File: src/rtl/mult_div_unit.sv
// Iterative multiply/divide unit with HI/LO result registers.
// One bit per clock: shift-add multiply, restoring divide, sign fix-up in a final cycle.
module mult_div_unit #(
    parameter int WIDTH = 32
) (
    input  logic             clk,
    input  logic             reset,
    input  logic             start,
    input  logic [1:0]       op,
    input  logic [WIDTH-1:0] a,
    input  logic [WIDTH-1:0] b,
    output logic             busy,
    output logic             done,
    output logic [WIDTH-1:0] hi,
    output logic [WIDTH-1:0] lo,
    output logic             div_by_zero
);

    localparam int CW = $clog2(WIDTH + 1);

    typedef enum logic [1:0] {S_IDLE, S_MUL, S_DIV, S_FIX} state_t;

    state_t             state_q, state_d;
    logic [CW-1:0]      cnt_q, cnt_d;
    logic [2*WIDTH:0]   acc_q, acc_d;
    logic [WIDTH-1:0]   mcand_q, mcand_d;
    logic [WIDTH-1:0]   rem_q, rem_d;
    logic [WIDTH-1:0]   quot_q, quot_d;
    logic               sa_q, sa_d;
    logic               sb_q, sb_d;
    logic               is_div_q, is_div_d;
    logic               dbz_pend_q, dbz_pend_d;
    logic               busy_q, busy_d;
    logic               done_q, done_d;
    logic               dbz_q, dbz_d;
    logic [WIDTH-1:0]   hi_q, hi_d;
    logic [WIDTH-1:0]   lo_q, lo_d;

    logic [WIDTH-1:0]   a_mag, b_mag;
    logic [WIDTH:0]     sum;
    logic [WIDTH:0]     rem_sh;
    logic [2*WIDTH-1:0] prod;

    always_comb begin
        state_d    = state_q;
        cnt_d      = cnt_q;
        acc_d      = acc_q;
        mcand_d    = mcand_q;
        rem_d      = rem_q;
        quot_d     = quot_q;
        sa_d       = sa_q;
        sb_d       = sb_q;
        is_div_d   = is_div_q;
        dbz_pend_d = dbz_pend_q;
        busy_d     = busy_q;
        done_d     = 1'b0;
        dbz_d      = dbz_q;
        hi_d       = hi_q;
        lo_d       = lo_q;

        a_mag  = (op[0] && a[WIDTH-1]) ? -a : a;
        b_mag  = (op[0] && b[WIDTH-1]) ? -b : b;
        sum    = {1'b0, acc_q[2*WIDTH-1:WIDTH]} + {1'b0, mcand_q};
        rem_sh = {rem_q, quot_q[WIDTH-1]};
        prod   = (sa_q ^ sb_q) ? -acc_q[2*WIDTH-1:0] : acc_q[2*WIDTH-1:0];

        case (state_q)
            S_IDLE: begin
                if (start) begin
                    sa_d     = op[0] & a[WIDTH-1];
                    sb_d     = op[0] & b[WIDTH-1];
                    is_div_d = op[1];
                    mcand_d  = op[1] ? b_mag : a_mag;
                    acc_d    = {1'b0, {WIDTH{1'b0}}, b_mag};
                    quot_d   = a_mag;
                    rem_d    = '0;
                    cnt_d    = '0;
                    dbz_d    = 1'b0;
                    busy_d   = 1'b1;
                    // Divide by zero skips iteration; raw dividend parks in rem for hi.
                    if (op[1] && (b == '0)) begin
                        dbz_pend_d = 1'b1;
                        rem_d      = a;
                        state_d    = S_FIX;
                    end else begin
                        dbz_pend_d = 1'b0;
                        state_d    = op[1] ? S_DIV : S_MUL;
                    end
                end
            end
            S_MUL: begin
                acc_d = acc_q[0] ? ({sum, acc_q[WIDTH-1:0]} >> 1) : (acc_q >> 1);
                cnt_d = cnt_q + CW'(1);
                if (cnt_q == CW'(WIDTH - 1)) state_d = S_FIX;
            end
            S_DIV: begin
                // rem_sh < 2*divisor, so a W-bit difference is exact when non-negative
                if (rem_sh >= {1'b0, mcand_q}) begin
                    rem_d  = rem_sh[WIDTH-1:0] - mcand_q;
                    quot_d = {quot_q[WIDTH-2:0], 1'b1};
                end else begin
                    rem_d  = rem_sh[WIDTH-1:0];
                    quot_d = {quot_q[WIDTH-2:0], 1'b0};
                end
                cnt_d = cnt_q + CW'(1);
                if (cnt_q == CW'(WIDTH - 1)) state_d = S_FIX;
            end
            S_FIX: begin
                if (dbz_pend_q) begin
                    hi_d  = rem_q;
                    lo_d  = '1;
                    dbz_d = 1'b1;
                end else if (is_div_q) begin
                    hi_d = sa_q ? -rem_q : rem_q;
                    lo_d = (sa_q ^ sb_q) ? -quot_q : quot_q;
                end else begin
                    hi_d = prod[2*WIDTH-1:WIDTH];
                    lo_d = prod[WIDTH-1:0];
                end
                done_d  = 1'b1;
                busy_d  = 1'b0;
                state_d = S_IDLE;
            end
            default: state_d = S_IDLE;
        endcase
    end

    always_ff @(posedge clk) begin
        if (reset) begin
            state_q    <= S_IDLE;
            cnt_q      <= '0;
            acc_q      <= '0;
            mcand_q    <= '0;
            rem_q      <= '0;
            quot_q     <= '0;
            sa_q       <= 1'b0;
            sb_q       <= 1'b0;
            is_div_q   <= 1'b0;
            dbz_pend_q <= 1'b0;
            busy_q     <= 1'b0;
            done_q     <= 1'b0;
            dbz_q      <= 1'b0;
            hi_q       <= '0;
            lo_q       <= '0;
        end else begin
            state_q    <= state_d;
            cnt_q      <= cnt_d;
            acc_q      <= acc_d;
            mcand_q    <= mcand_d;
            rem_q      <= rem_d;
            quot_q     <= quot_d;
            sa_q       <= sa_d;
            sb_q       <= sb_d;
            is_div_q   <= is_div_d;
            dbz_pend_q <= dbz_pend_d;
            busy_q     <= busy_d;
            done_q     <= done_d;
            dbz_q      <= dbz_d;
            hi_q       <= hi_d;
            lo_q       <= lo_d;
        end
    end

    assign busy        = busy_q;
    assign done        = done_q;
    assign hi          = hi_q;
    assign lo          = lo_q;
    assign div_by_zero = dbz_q;

endmodule

File: config.mk
export PLATFORM = asap7
export DESIGN_NAME = mult_div_unit
export DESIGN_NICKNAME = d
export VERILOG_FILES = /design/src/rtl/mult_div_unit.sv
export SDC_FILE = /design/constraint.sdc
export NUM_CORES = 1
export LEC_CHECK = 0
export BUFFER_PORTS_ARGS = -buffer_cell BUFx2_ASAP7_75t_R
export CAP_MARGIN = 20
export CELL_PAD_IN_SITES_DETAIL_PLACEMENT = 0
export CELL_PAD_IN_SITES_GLOBAL_PLACEMENT = 1
export CORE_AREA = 0.8 0.8 31.1 31.3
export CORNER = TC
export CTS_CLUSTER_DIAMETER = 30
export CTS_CLUSTER_SIZE = 20
export DETAILED_ROUTE_END_ITERATION = 10
export DIE_AREA = 0 0 31.9 32.1
export MAX_ROUTING_LAYER = M5
export PLACE_DENSITY_LB_ADDON = 0.1
export SKIP_CTS_REPAIR_TIMING = 1
export SLEW_MARGIN = 20
export SYNTH_ARGS = -nofsm -noshare
export SYNTH_HDL_FRONTEND = slang
export SYNTH_SLANG_ARGS = --single-unit
File: constraint.sdc
# times in ps, capacitances in fF
create_clock -name clk -period 450 [get_ports clk]
set_input_delay 0 -clock clk [delete_from_list [all_inputs] [get_ports clk]]
set_output_delay 0 -clock clk [all_outputs]
set_load 0.5 [all_outputs]
==> impl_metrics.json, run 1 <==
{
  "syn_avg_cell_area_um2": 0.121,
  "firstDrtPassIters": 4,
  "max-slew-margin-rel": 0.222,
  "wl_per_cell_um": 3.69,
  "internal-power_mw": 1.61,
  "syn_inst": 2635,
  "fin_nets": 3042,
  "regArea_um2": 69.7,
  "area_growth_pct": 13.3,
  "clkTransAtPathRegs_ps": 18,
  "synth_largest_area_cell": "DFFHQNx1",
  "swShare": 0.378,
  "clkPwrFrac": 0.180,
  "holdCritPathClass": "input pin to register",
  "crit_arrival_ps": 530,
  "status": "complete, no violations",
  "crit_slowest_cell": "DFFHQNx1",
  "power.density_nw_per_um2": 7180,
  "portBuffers": 135,
  "worst_hold_slack_ps": 2.32,
  "die_area_um2": 1020,
  "die_w_um": 31.9,
  "grt_pass1_wl_um": 16000,
  "finalHoldViolations": 0,
  "vias_per_cell": 8.61,
  "drc": 0,
  "die_y_um": 32.1,
  "synth-seq-cells": 239,
  "pre_cts_slack_ps": 7.57,
  "critPathLaunchType": "register",
  "design_power_total_mw": 2.59,
  "leakagePower_nw": 344,
  "drt_iter0_drc": 521,
  "clock_path_buffers": 3,
  "synth_top_area_share": 0.219,
  "path_max_fanout": 4,
  "cp-end-kind": "register",
  "yosys_warnings": 1,
  "critPathTopFamily": "simple AND/OR/NAND/NOR gates",
  "num_rows": 112,
  "maxCapViolations": 0,
  "p_switching_mw": 0.979,
  "core_um2": 914,
  "ant_nets": 0,
  "cts_made_buffers": 15,
  "worst_slew_pin_slew_ps": 249,
  "track_usage": 0.172,
  "combPwrFrac": 0.535,
  "setup_slack_ps": 1.96,
  "pwr-share-seq": 0.285,
  "setup_viol": 0,
  "rsz0062_at_grt": "yes",
  "crit_top_cell": "MAJx2",
  "critPathKind": "register to register",
  "syn-num-nets": 2706,
  "worst-path-buf-inv": 0,
  "place_congestion": 0.690,
  "multi_input_area_um2": 224,
  "syn_area_um2": 319,
  "crit_path_max_incr_delay_ps": 65,
  "fmax_mhz": 2230,
  "period_minus_slack_ps": 448,
  "grt_max_degree": 114,
  "fin_util": 0.395,
  "htree_levels": 1,
  "ys_types": 45,
  "finalClockSkew_ps": 8.40,
  "synthTopCellsByArea": "DFFHQNx1 22%, XNOR2x2 11%, AO21x1 6.2%, OA21x2 5.3%, BUFx2 5.2%",
  "ys_seq_area_frac": 0.219,
  "cts_root_buffer": "BUFx8",
  "nFillCells": 4693,
  "start_util": 0.349,
  "grt_pass1_vias": 23000,
  "finalMaxSlewViolations": 0,
  "routed-via-count": 28000,
  "drive_gt1_frac": 0.507,
  "ios": 136,
  "clkLatencyLatePin_ps": 89,
  "hpwl_um": 9200,
  "cts_sinks": 239,
  "drt-total-wl_um": 12000,
  "crit_chain": "NOR2x1, FAx1, MAJx2, MAJx2, OA22x2, OR5x1, AND3x2, OA21x2, OA31x2, XNOR2x2, OR3x1, AO32x1",
  "grt-ovfl-total": 0,
  "antenna_cells": 0,
  "cts_tree": "done",
  "period_share": 0.996,
  "irDropWorstVdd_mv": 3.08,
  "worstPathRequired_ps": 532
}
[worst reg2reg max path, stage delays in order, from the launching register on]
cell	delay, ps
DFFHQNx1	65
NOR2x1	23
FAx1	28
MAJx2	38
MAJx2	32
OA22x2	30
OR5x1	52
AND3x2	26
OA21x2	32
OA31x2	28
XNOR2x2	29
OR3x1	29
AO32x1	30
[cell usage in the layout (no fill, tap or decap), drive strengths merged, types with 75 or more instances in the layout]
| master | n |
|---|---|
| AND2 | 152 |
| OA211 | 105 |
| AO21 | 227 |
| BUF | 576 |
| OR3 | 136 |
| NOR2 | 97 |
| XNOR2 | 217 |
| XOR2 | 75 |
| OA21 | 167 |
| INV | 192 |
| AND3 | 93 |
| NAND2 | 107 |
| DFFHQN | 239 |
[worst paths after layout]
check / cells past startpoint / slack (ps) / end / startpoint
worst min-delay path: 5 / 2 / rem_q[5] / a[5]
worst max-delay path: 12 / 2 / acc_q[57] / mcand_q[0]
worst min register to register: 1 / 52 / hi[10] / hi[10]
worst max register to register: 12 / 2 / acc_q[57] / mcand_q[0]
[power groups by stage]
stage | combinational (mW) | sequential [mW] | clock (mW)
2_1_floorplan | 1.06 | 0.750 | 0
3_3_place_gp | 1.33 | 0.761 | 0
3_5_place_dp | 1.33 | 0.761 | 0
4_1_cts | 1.33 | 0.740 | 0.469
5_1_grt | 1.43 | 0.741 | 0.487
6_report | 1.39 | 0.739 | 0.467
[metrics by stage]
stage,TNS [ps],instances,instance area [µm²]
floorplan,-0.113,2635,319
global placement,0,3060,343
detailed placement,0,3060,343
CTS,-0.989,3082,348
global route,-6.60,3257,361
finish,0,3257,361
[synthesized netlist by cell type, drive strengths merged]
master,instances
OR2,61
OA22,47
NAND2,107
AOI21,51
OA33,1
AOI211,33
AOI221,3
NAND3,11
NOR2,97
AO22,13
OAI22,14
NOR3,3
OR5,8
INV,191
XNOR2,217
OA211,105
AO211,3
XOR2,75
OAI21,68
AND3,93
AND4,62
AO32,39
AOI22,2
AO21,227
FA,2
BUF,236
AND2,152
AND5,25
AO221,32
DFFHQN,239
AO222,2
OR4,23
OR3,136
OA31,9
OA222,20
AO31,3
OA21,167
MAJ,56
OA221,2
[cell type report]
class	instances	share of cell area
timing repair buffer	555	0.128
multi-input combinational	1969	0.620
clock buffer	21	0.0133
clock inverter	1	0.000404
inverter	191	0.0232
sequential	239	0.193
tap	281	0.0227
[cells by family after synthesis]
logic type / after synthesis / share of synthesized area
xor+xnor: 292 / 0.147
buf+inv: 427 / 0.0812
flops: 239 / 0.219
simple gates: 778 / 0.224
compound gates: 841 / 0.305
fa+ha+maj: 58 / 0.0243
[flip-flops by register name (all words and copies together), names as in the netlist]
name         flops
quot_q          32
sb_q             1
lo              32
div_by_zero      1
state_q          2
busy             1
rem_q           32
is_div_q         1
mcand_q         32
hi              32
acc_q           64
done             1
dbz_pend_q       1
cnt_q            6
sa_q             1
[per-layer routing]
metal	global-route usage	wire length (µm)	vias up
M5	0.0163	184	0
M2	0.323	4960	16200
M6	-	0	0
M7	-	0	-
M1	-	-	10000
M4	0.0363	1080	187
M3	0.266	5790	1678
Note: power is estimated with default switching activity, not from simulation.
==> run 2: changes to the inputs <==
CTS_BUF_LIST = BUFx16f_ASAP7_75t_R   (was default)
==> run 2 against run 1 <==
Die area unchanged. Setup slack improved by 2.0 ps. Count of clock-buffer cells in the layout shrank 6. Via count down 2.3%. Non-clock buffer count is 80 lower.
==> impl_metrics.json, run 2 (synthesis results as in run 1) <==
{
  "power.density_nw_per_um2": 7280,
  "finalMaxSlewViolations": 0,
  "critPathKind": "register to register",
  "routed-via-count": 27400,
  "critPathLaunchType": "register",
  "clock_path_buffers": 3,
  "cts_made_buffers": 15,
  "startpoint": "mcand_q[0]",
  "ios": 136,
  "cts_root_buffer": "BUFx16f",
  "firstDrtPassIters": 6,
  "crit_slowest_cell": "DFFHQNx1",
  "drt_iter0_drc": 530,
  "worstPathRequired_ps": 519,
  "period_share": 0.991,
  "grt_pass1_wl_um": 16000,
  "wl_per_cell_um": 3.70,
  "clkTransAtPathRegs_ps": 19,
  "fin_nets": 2962,
  "fmax_mhz": 2240,
  "area_growth_pct": 11.6,
  "cts_tree": "done",
  "core_um2": 914,
  "grt_max_degree": 114,
  "clkLatencyLatePin_ps": 74,
  "ant_nets": 0,
  "top_register": "acc_q",
  "irDropWorstVdd_mv": 3.07,
  "final_cell_mix": "237 x DFFHQNx1, 226 x AO21x1, 222 x BUFx2, 220 x BUFx3, 216 x XNOR2x2",
  "period_minus_slack_ps": 446,
  "crit_chain": "NOR2x1, FAx1, MAJx2, MAJx2, OA22x2, OR5x1, AND3x2, OA21x2, OA31x2, XNOR2x2, OR3x1, AO32x1",
  "rrSetupSlack_ps": 4,
  "crit_path_max_incr_delay_ps": 64,
  "r2r-end": "acc_q[57]",
  "die_y_um": 32.1,
  "finalClockSkew_ps": 6.24,
  "vias_per_cell": 8.63,
  "grt-ovfl-total": 0,
  "instances_no_fill": 3177,
  "nFillCells": 4655,
  "maxCapViolations": 0,
  "hpwl_um": 9200,
  "path_max_fanout": 4,
  "setup_viol": 0,
  "cts_sinks": 239,
  "die_area_um2": 1020,
  "track_usage": 0.172,
  "place_congestion": 0.690,
  "drt-total-wl_um": 11800,
  "dpl.cell_count": 3060,
  "worst_slew_pin_slew_ps": 235,
  "crit_arrival_ps": 515,
  "drive_gt1_frac": 0.491,
  "die_w_um": 31.9,
  "worstSetupEndpoint": "acc_q[57]",
  "portBuffers": 135,
  "num_rows": 112,
  "fin_tns_setup_ps": 0,
  "rsz0062_at_grt": "yes",
  "timing.rr.start": "mcand_q[0]",
  "finalHoldViolations": 0,
  "holdPathStages": 4,
  "holdCritPathClass": "input pin to register",
  "worst-r2r-cell-count": 12,
  "status": "complete, no violations",
  "drc": 0,
  "crit_top_cell": "MAJx2",
  "cp-end-kind": "register",
  "layout_commonest_cell": "DFFHQNx1",
  "antenna_cells": 0,
  "leakagePower_nw": 339,
  "fin_util": 0.389,
  "start_util": 0.349,
  "htree_levels": 1,
  "largest_reg_flops": 64,
  "max-slew-margin-rel": 0.264,
  "grt_pass1_vias": 23000,
  "design_power_total_mw": 2.59
}
[run 2: through the flow]
step / worst slack, ps / hold WS [ps] / cell area (µm²)
CTS: 0.130 / -40.0 / 349
global route: -2.57 / 0.115 / 356
floorplan: -0.113 / 13.7 / 319
detailed placement: 7.57 / 45.6 / 343
global placement: 9.40 / 44.9 / 343
finish: 3.93 / 0.317 / 356
[run 2: worst min-delay path by stage]
| stage | endpoint | slack, ps | from |
|---|---|---|---|
| after detailed placement | rem_q[12] | 46 | a[12] |
| after global routing | rem_q[9] | 0.1 | a[9] |
| final | mcand_q[17] | 0.3 | a[17] |
| after CTS | rem_q[12] | -40 | a[12] |
| after floorplan | rem_q[12] | 14 | a[12] |
| after global placement | rem_q[19] | 45 | a[19] |
[run 2: worst max-delay path, delay by kind of cell (launching register included)]
kind	cells	cell delay [ps]
flip-flops	1	64
adder cells (fa/ha/maj)	3	97
XOR/XNOR	1	29
AO/OA/AOI/OAI	4	118
AND/OR/NAND/NOR	4	129
[run 2: final cells by class]
class	instances	area, µm²	share of cell area
clock inverters	7	0.408	0.00115
clock buffers	15	4.81	0.0135
flip-flops and latches	239	69.7	0.196
repair buffers	475	40.3	0.113
well taps	281	8.19	0.0230
multi-input cells	1969	224	0.629
inverters	191	8.40	0.0236
[run 2: power by group]
part	internal (mW)	switching [mW]	total, mW
clock network	0.235	0.249	0.484
registers	0.695	0.0442	0.739
logic	0.685	0.682	1.37
[run 2: routing by layer]
metal  wire length [µm]  part of all wire  global-route usage  up-vias
M1                    -                 -                   -     9848
M2                 4910              0.42               0.323    15900
M3                 5620              0.48               0.266     1519
M4                 1010             0.086              0.0357      188
M5                  212             0.018              0.0163        0
M6                    0                 0                   -        0
M7                    0                 0                   -        -
==> run 3: changes to the inputs <==
ABC_AREA = 1   (was default)
CORE_AREA = 0.8 0.8 33.3 33.5   (was 0.8 0.8 31.1 31.3)
DIE_AREA = 0 0 34.1 34.3   (was 0 0 31.9 32.1)
SLEW_MARGIN = 0   (was 20)
TNS_END_PERCENT = 10   (was default)
==> run 3 against run 2 <==
The flow now finishes with violations (hold timing). Clock power barely moved. Fmax rose by 0.13%. First-iteration DRC count rose by 5.3%. Worst hold slack got worse by 0.90 ps. Non-clock buffer count fell by 126. Count of clock-buffer cells in the layout did not move. Final area rose by 9.9%. Combinational power rose by 52%. Core utilization fell by 2.0 points. Die area rose by 14%. Global-route usage fell by 0.84 points. Highest routed layer unchanged.
==> impl_metrics.json, run 3 <==
{
  "status": "complete, but fails checks",
  "violations": "hold timing",
  "swShare": 0.472,
  "cts_tree": "done",
  "ys_seq_area_frac": 0.191,
  "final_cell_mix": "434 x INVx1, 376 x AO21x1, 368 x AOI21x1, 277 x NAND2x1, 273 x NOR2x1",
  "start_util": 0.345,
  "die_area_um2": 1170,
  "path_max_fanout": 36,
  "crit_arrival_ps": 509,
  "routed-via-count": 30100,
  "drt_iter0_drc": 558,
  "finalClockSkew_ps": 10.4,
  "setup_slack_ps": 4.50,
  "pwr-share-seq": 0.241,
  "period_minus_slack_ps": 445,
  "portBuffers": 135,
  "grt_pass1_vias": 26100,
  "synthAdderAreaFrac": 0.00255,
  "layout_commonest_cell": "INVx1",
  "internal-power_mw": 1.78,
  "syn_inst": 3338,
  "critPathKind": "register to register",
  "rsz0062_at_grt": "no",
  "combPwrFrac": 0.615,
  "synth_largest_area_cell": "DFFHQNx1",
  "synthTopCellsByArea": "DFFHQNx1 19%, AOI21x1 12%, AO21x1 9.0%, OAI21x1 6.7%, NAND2x1 6.6%",
  "die_w_um": 34.1,
  "setup_viol": 0,
  "firstDrtPassIters": 4,
  "design_power_total_mw": 3.38,
  "cts_root_buffer": "BUFx16f",
  "area_growth_pct": 6.88,
  "leakagePower_nw": 346,
  "max-slew-margin-rel": 0.194,
  "yosys.area_share.simple": 0.268,
  "holdCritPathClass": "input pin to register",
  "wl_per_cell_um": 3.34,
  "syn-num-nets": 3409,
  "irDropWorstVdd_mv": 3.53,
  "worstPathRequired_ps": 513,
  "yosys_warnings": 1,
  "clock_path_buffers": 3,
  "core_um2": 1060,
  "fin_tns_setup_ps": 0,
  "ys_types": 44,
  "fin_util": 0.369,
  "p_switching_mw": 1.59,
  "pre_cts_slack_ps": 38.8,
  "ios": 136,
  "cp-end-kind": "register",
  "worst_slew_pin_slew_ps": 258,
  "syn_area_um2": 366,
  "track_usage": 0.163,
  "grt-ovfl-total": 0,
  "worst_hold_slack_ps": -0.586,
  "finalHoldViolations": 1,
  "timing.rr.start": "mcand_q[2]",
  "place_congestion": 0.677,
  "cts_sinks": 239,
  "period_share": 0.990,
  "vias_per_cell": 7.92,
  "synth_xor_area_frac": 0.0721,
  "clkLatencyLatePin_ps": 78,
  "post-synth-top-count-cell": "INVx1",
  "synth_flop_cell": "DFFHQNx1",
  "fmax_mhz": 2240,
  "maxCapViolations": 0,
  "instances_no_fill": 3803,
  "critPathLaunchType": "register",
  "grt_pass1_wl_um": 17600,
  "ant_nets": 0,
  "top_register": "acc_q",
  "synthArstFlopShare": 0,
  "cts_made_buffers": 15,
  "fin_nets": 3565,
  "drt-total-wl_um": 12700,
  "startpoint": "mcand_q[2]",
  "die_y_um": 34.3,
  "min_from": "b[30]",
  "power.density_nw_per_um2": 8630,
  "num_rows": 121,
  "grt_max_degree": 77,
  "htree_levels": 1,
  "synth_commonest_cells": "436 x INVx1, 376 x AO21x1, 368 x AOI21x1",
  "hpwl_um": 10300,
  "nFillCells": 5461,
  "drive_gt1_frac": 0.275,
  "clkTransAtPathRegs_ps": 20,
  "largest_reg_flops": 64,
  "syn_avg_cell_area_um2": 0.110,
  "synth_compound_area_frac": 0.365,
  "synth_top_area_share": 0.191,
  "finalMaxSlewViolations": 0,
  "dpl.cell_count": 3665,
  "clkPwrFrac": 0.144,
  "synth-seq-cells": 239,
  "synth_comb_area_leader": "compound AO/OA/AOI/OAI gates",
  "drc": 0,
  "antenna_cells": 0
}
-- run 3: cell types whose count changed after synthesis, sizes merged, moves of 86 or more --
cell / before / now
OA211: 105 / 9
AO21: 227 / 376
AOI21: 51 / 368
XNOR2: 217 / 64
NOR2: 97 / 284
NAND2: 107 / 301
OAI21: 68 / 210
INV: 191 / 444
OR3: 136 / 50
-- run 3: cells by family (layout without fill, tap and decap cells) --
logic type                 count (synthesis)  after routing
AOI/OAI and AO/OA                       1236           1236
xor gates and xnor gates                 163            163
DFF                                      239            239
and+or+nand+nor                         1040           1040
buffers and inverters                    654            816
adders and majority gates                  6              6
-- run 3: power by group through the flow --
stage,logic (mW),registers (mW),clock network (mW)
finish,2.08,0.812,0.486
global route,2.16,0.816,0.508
CTS,2.04,0.813,0.490
detailed placement,2.04,0.834,0
global placement,2.04,0.834,0
floorplan,1.78,0.804,0
-- run 3: area by class of cell --
cell class	count	area [µm²]	share of cell area
sequential	239	69.8	0.178
timing repair buffer	349	28.4	0.0728
inverter	444	19.7	0.0504
clock buffer	15	4.81	0.0123
tap	303	8.84	0.0226
multi-input combinational	2445	259	0.662
clock inverter	8	0.452	0.00116
-- run 3: worst paths after layout --
kind / end / slack, ps / cells after the start
setup / recovery: rem_q[6] / 5 / 11
hold / removal: acc_q[30] / -0.6 / 5
setup reg to reg: rem_q[6] / 5 / 11
hold reg to reg: sb_q / 61 / 1
-- run 3: through the flow --
stage / hold slack [ps] / cell area, µm²
floorplan: 8.61 / 366
global placement: 37.1 / 377
detailed placement: 38.1 / 377
CTS: -50.0 / 382
global route: -2.10 / 391
finish: -0.586 / 391
-- run 3: per-layer routing --
metal,up-vias,GRT usage,wire [µm]
M4,158,0.0404,1180
M1,11400,-,-
M7,-,-,0
M2,17000,0.307,5310
M5,0,0.0194,310
M3,1564,0.245,5910
M6,0,-,0
-- run 3: worst max-delay path, stage by stage, from the launching register on --
cell,delay [ps]
DFFHQNx1,70
INVx1,36
NOR2x1,31
AOI21x1,27
OAI21x1,28
AOI21x1,27
OAI21x1,29
AOI21x1,18
BUFx10,31
AOI21x1,37
OAI21x1,18
AOI21x1,17
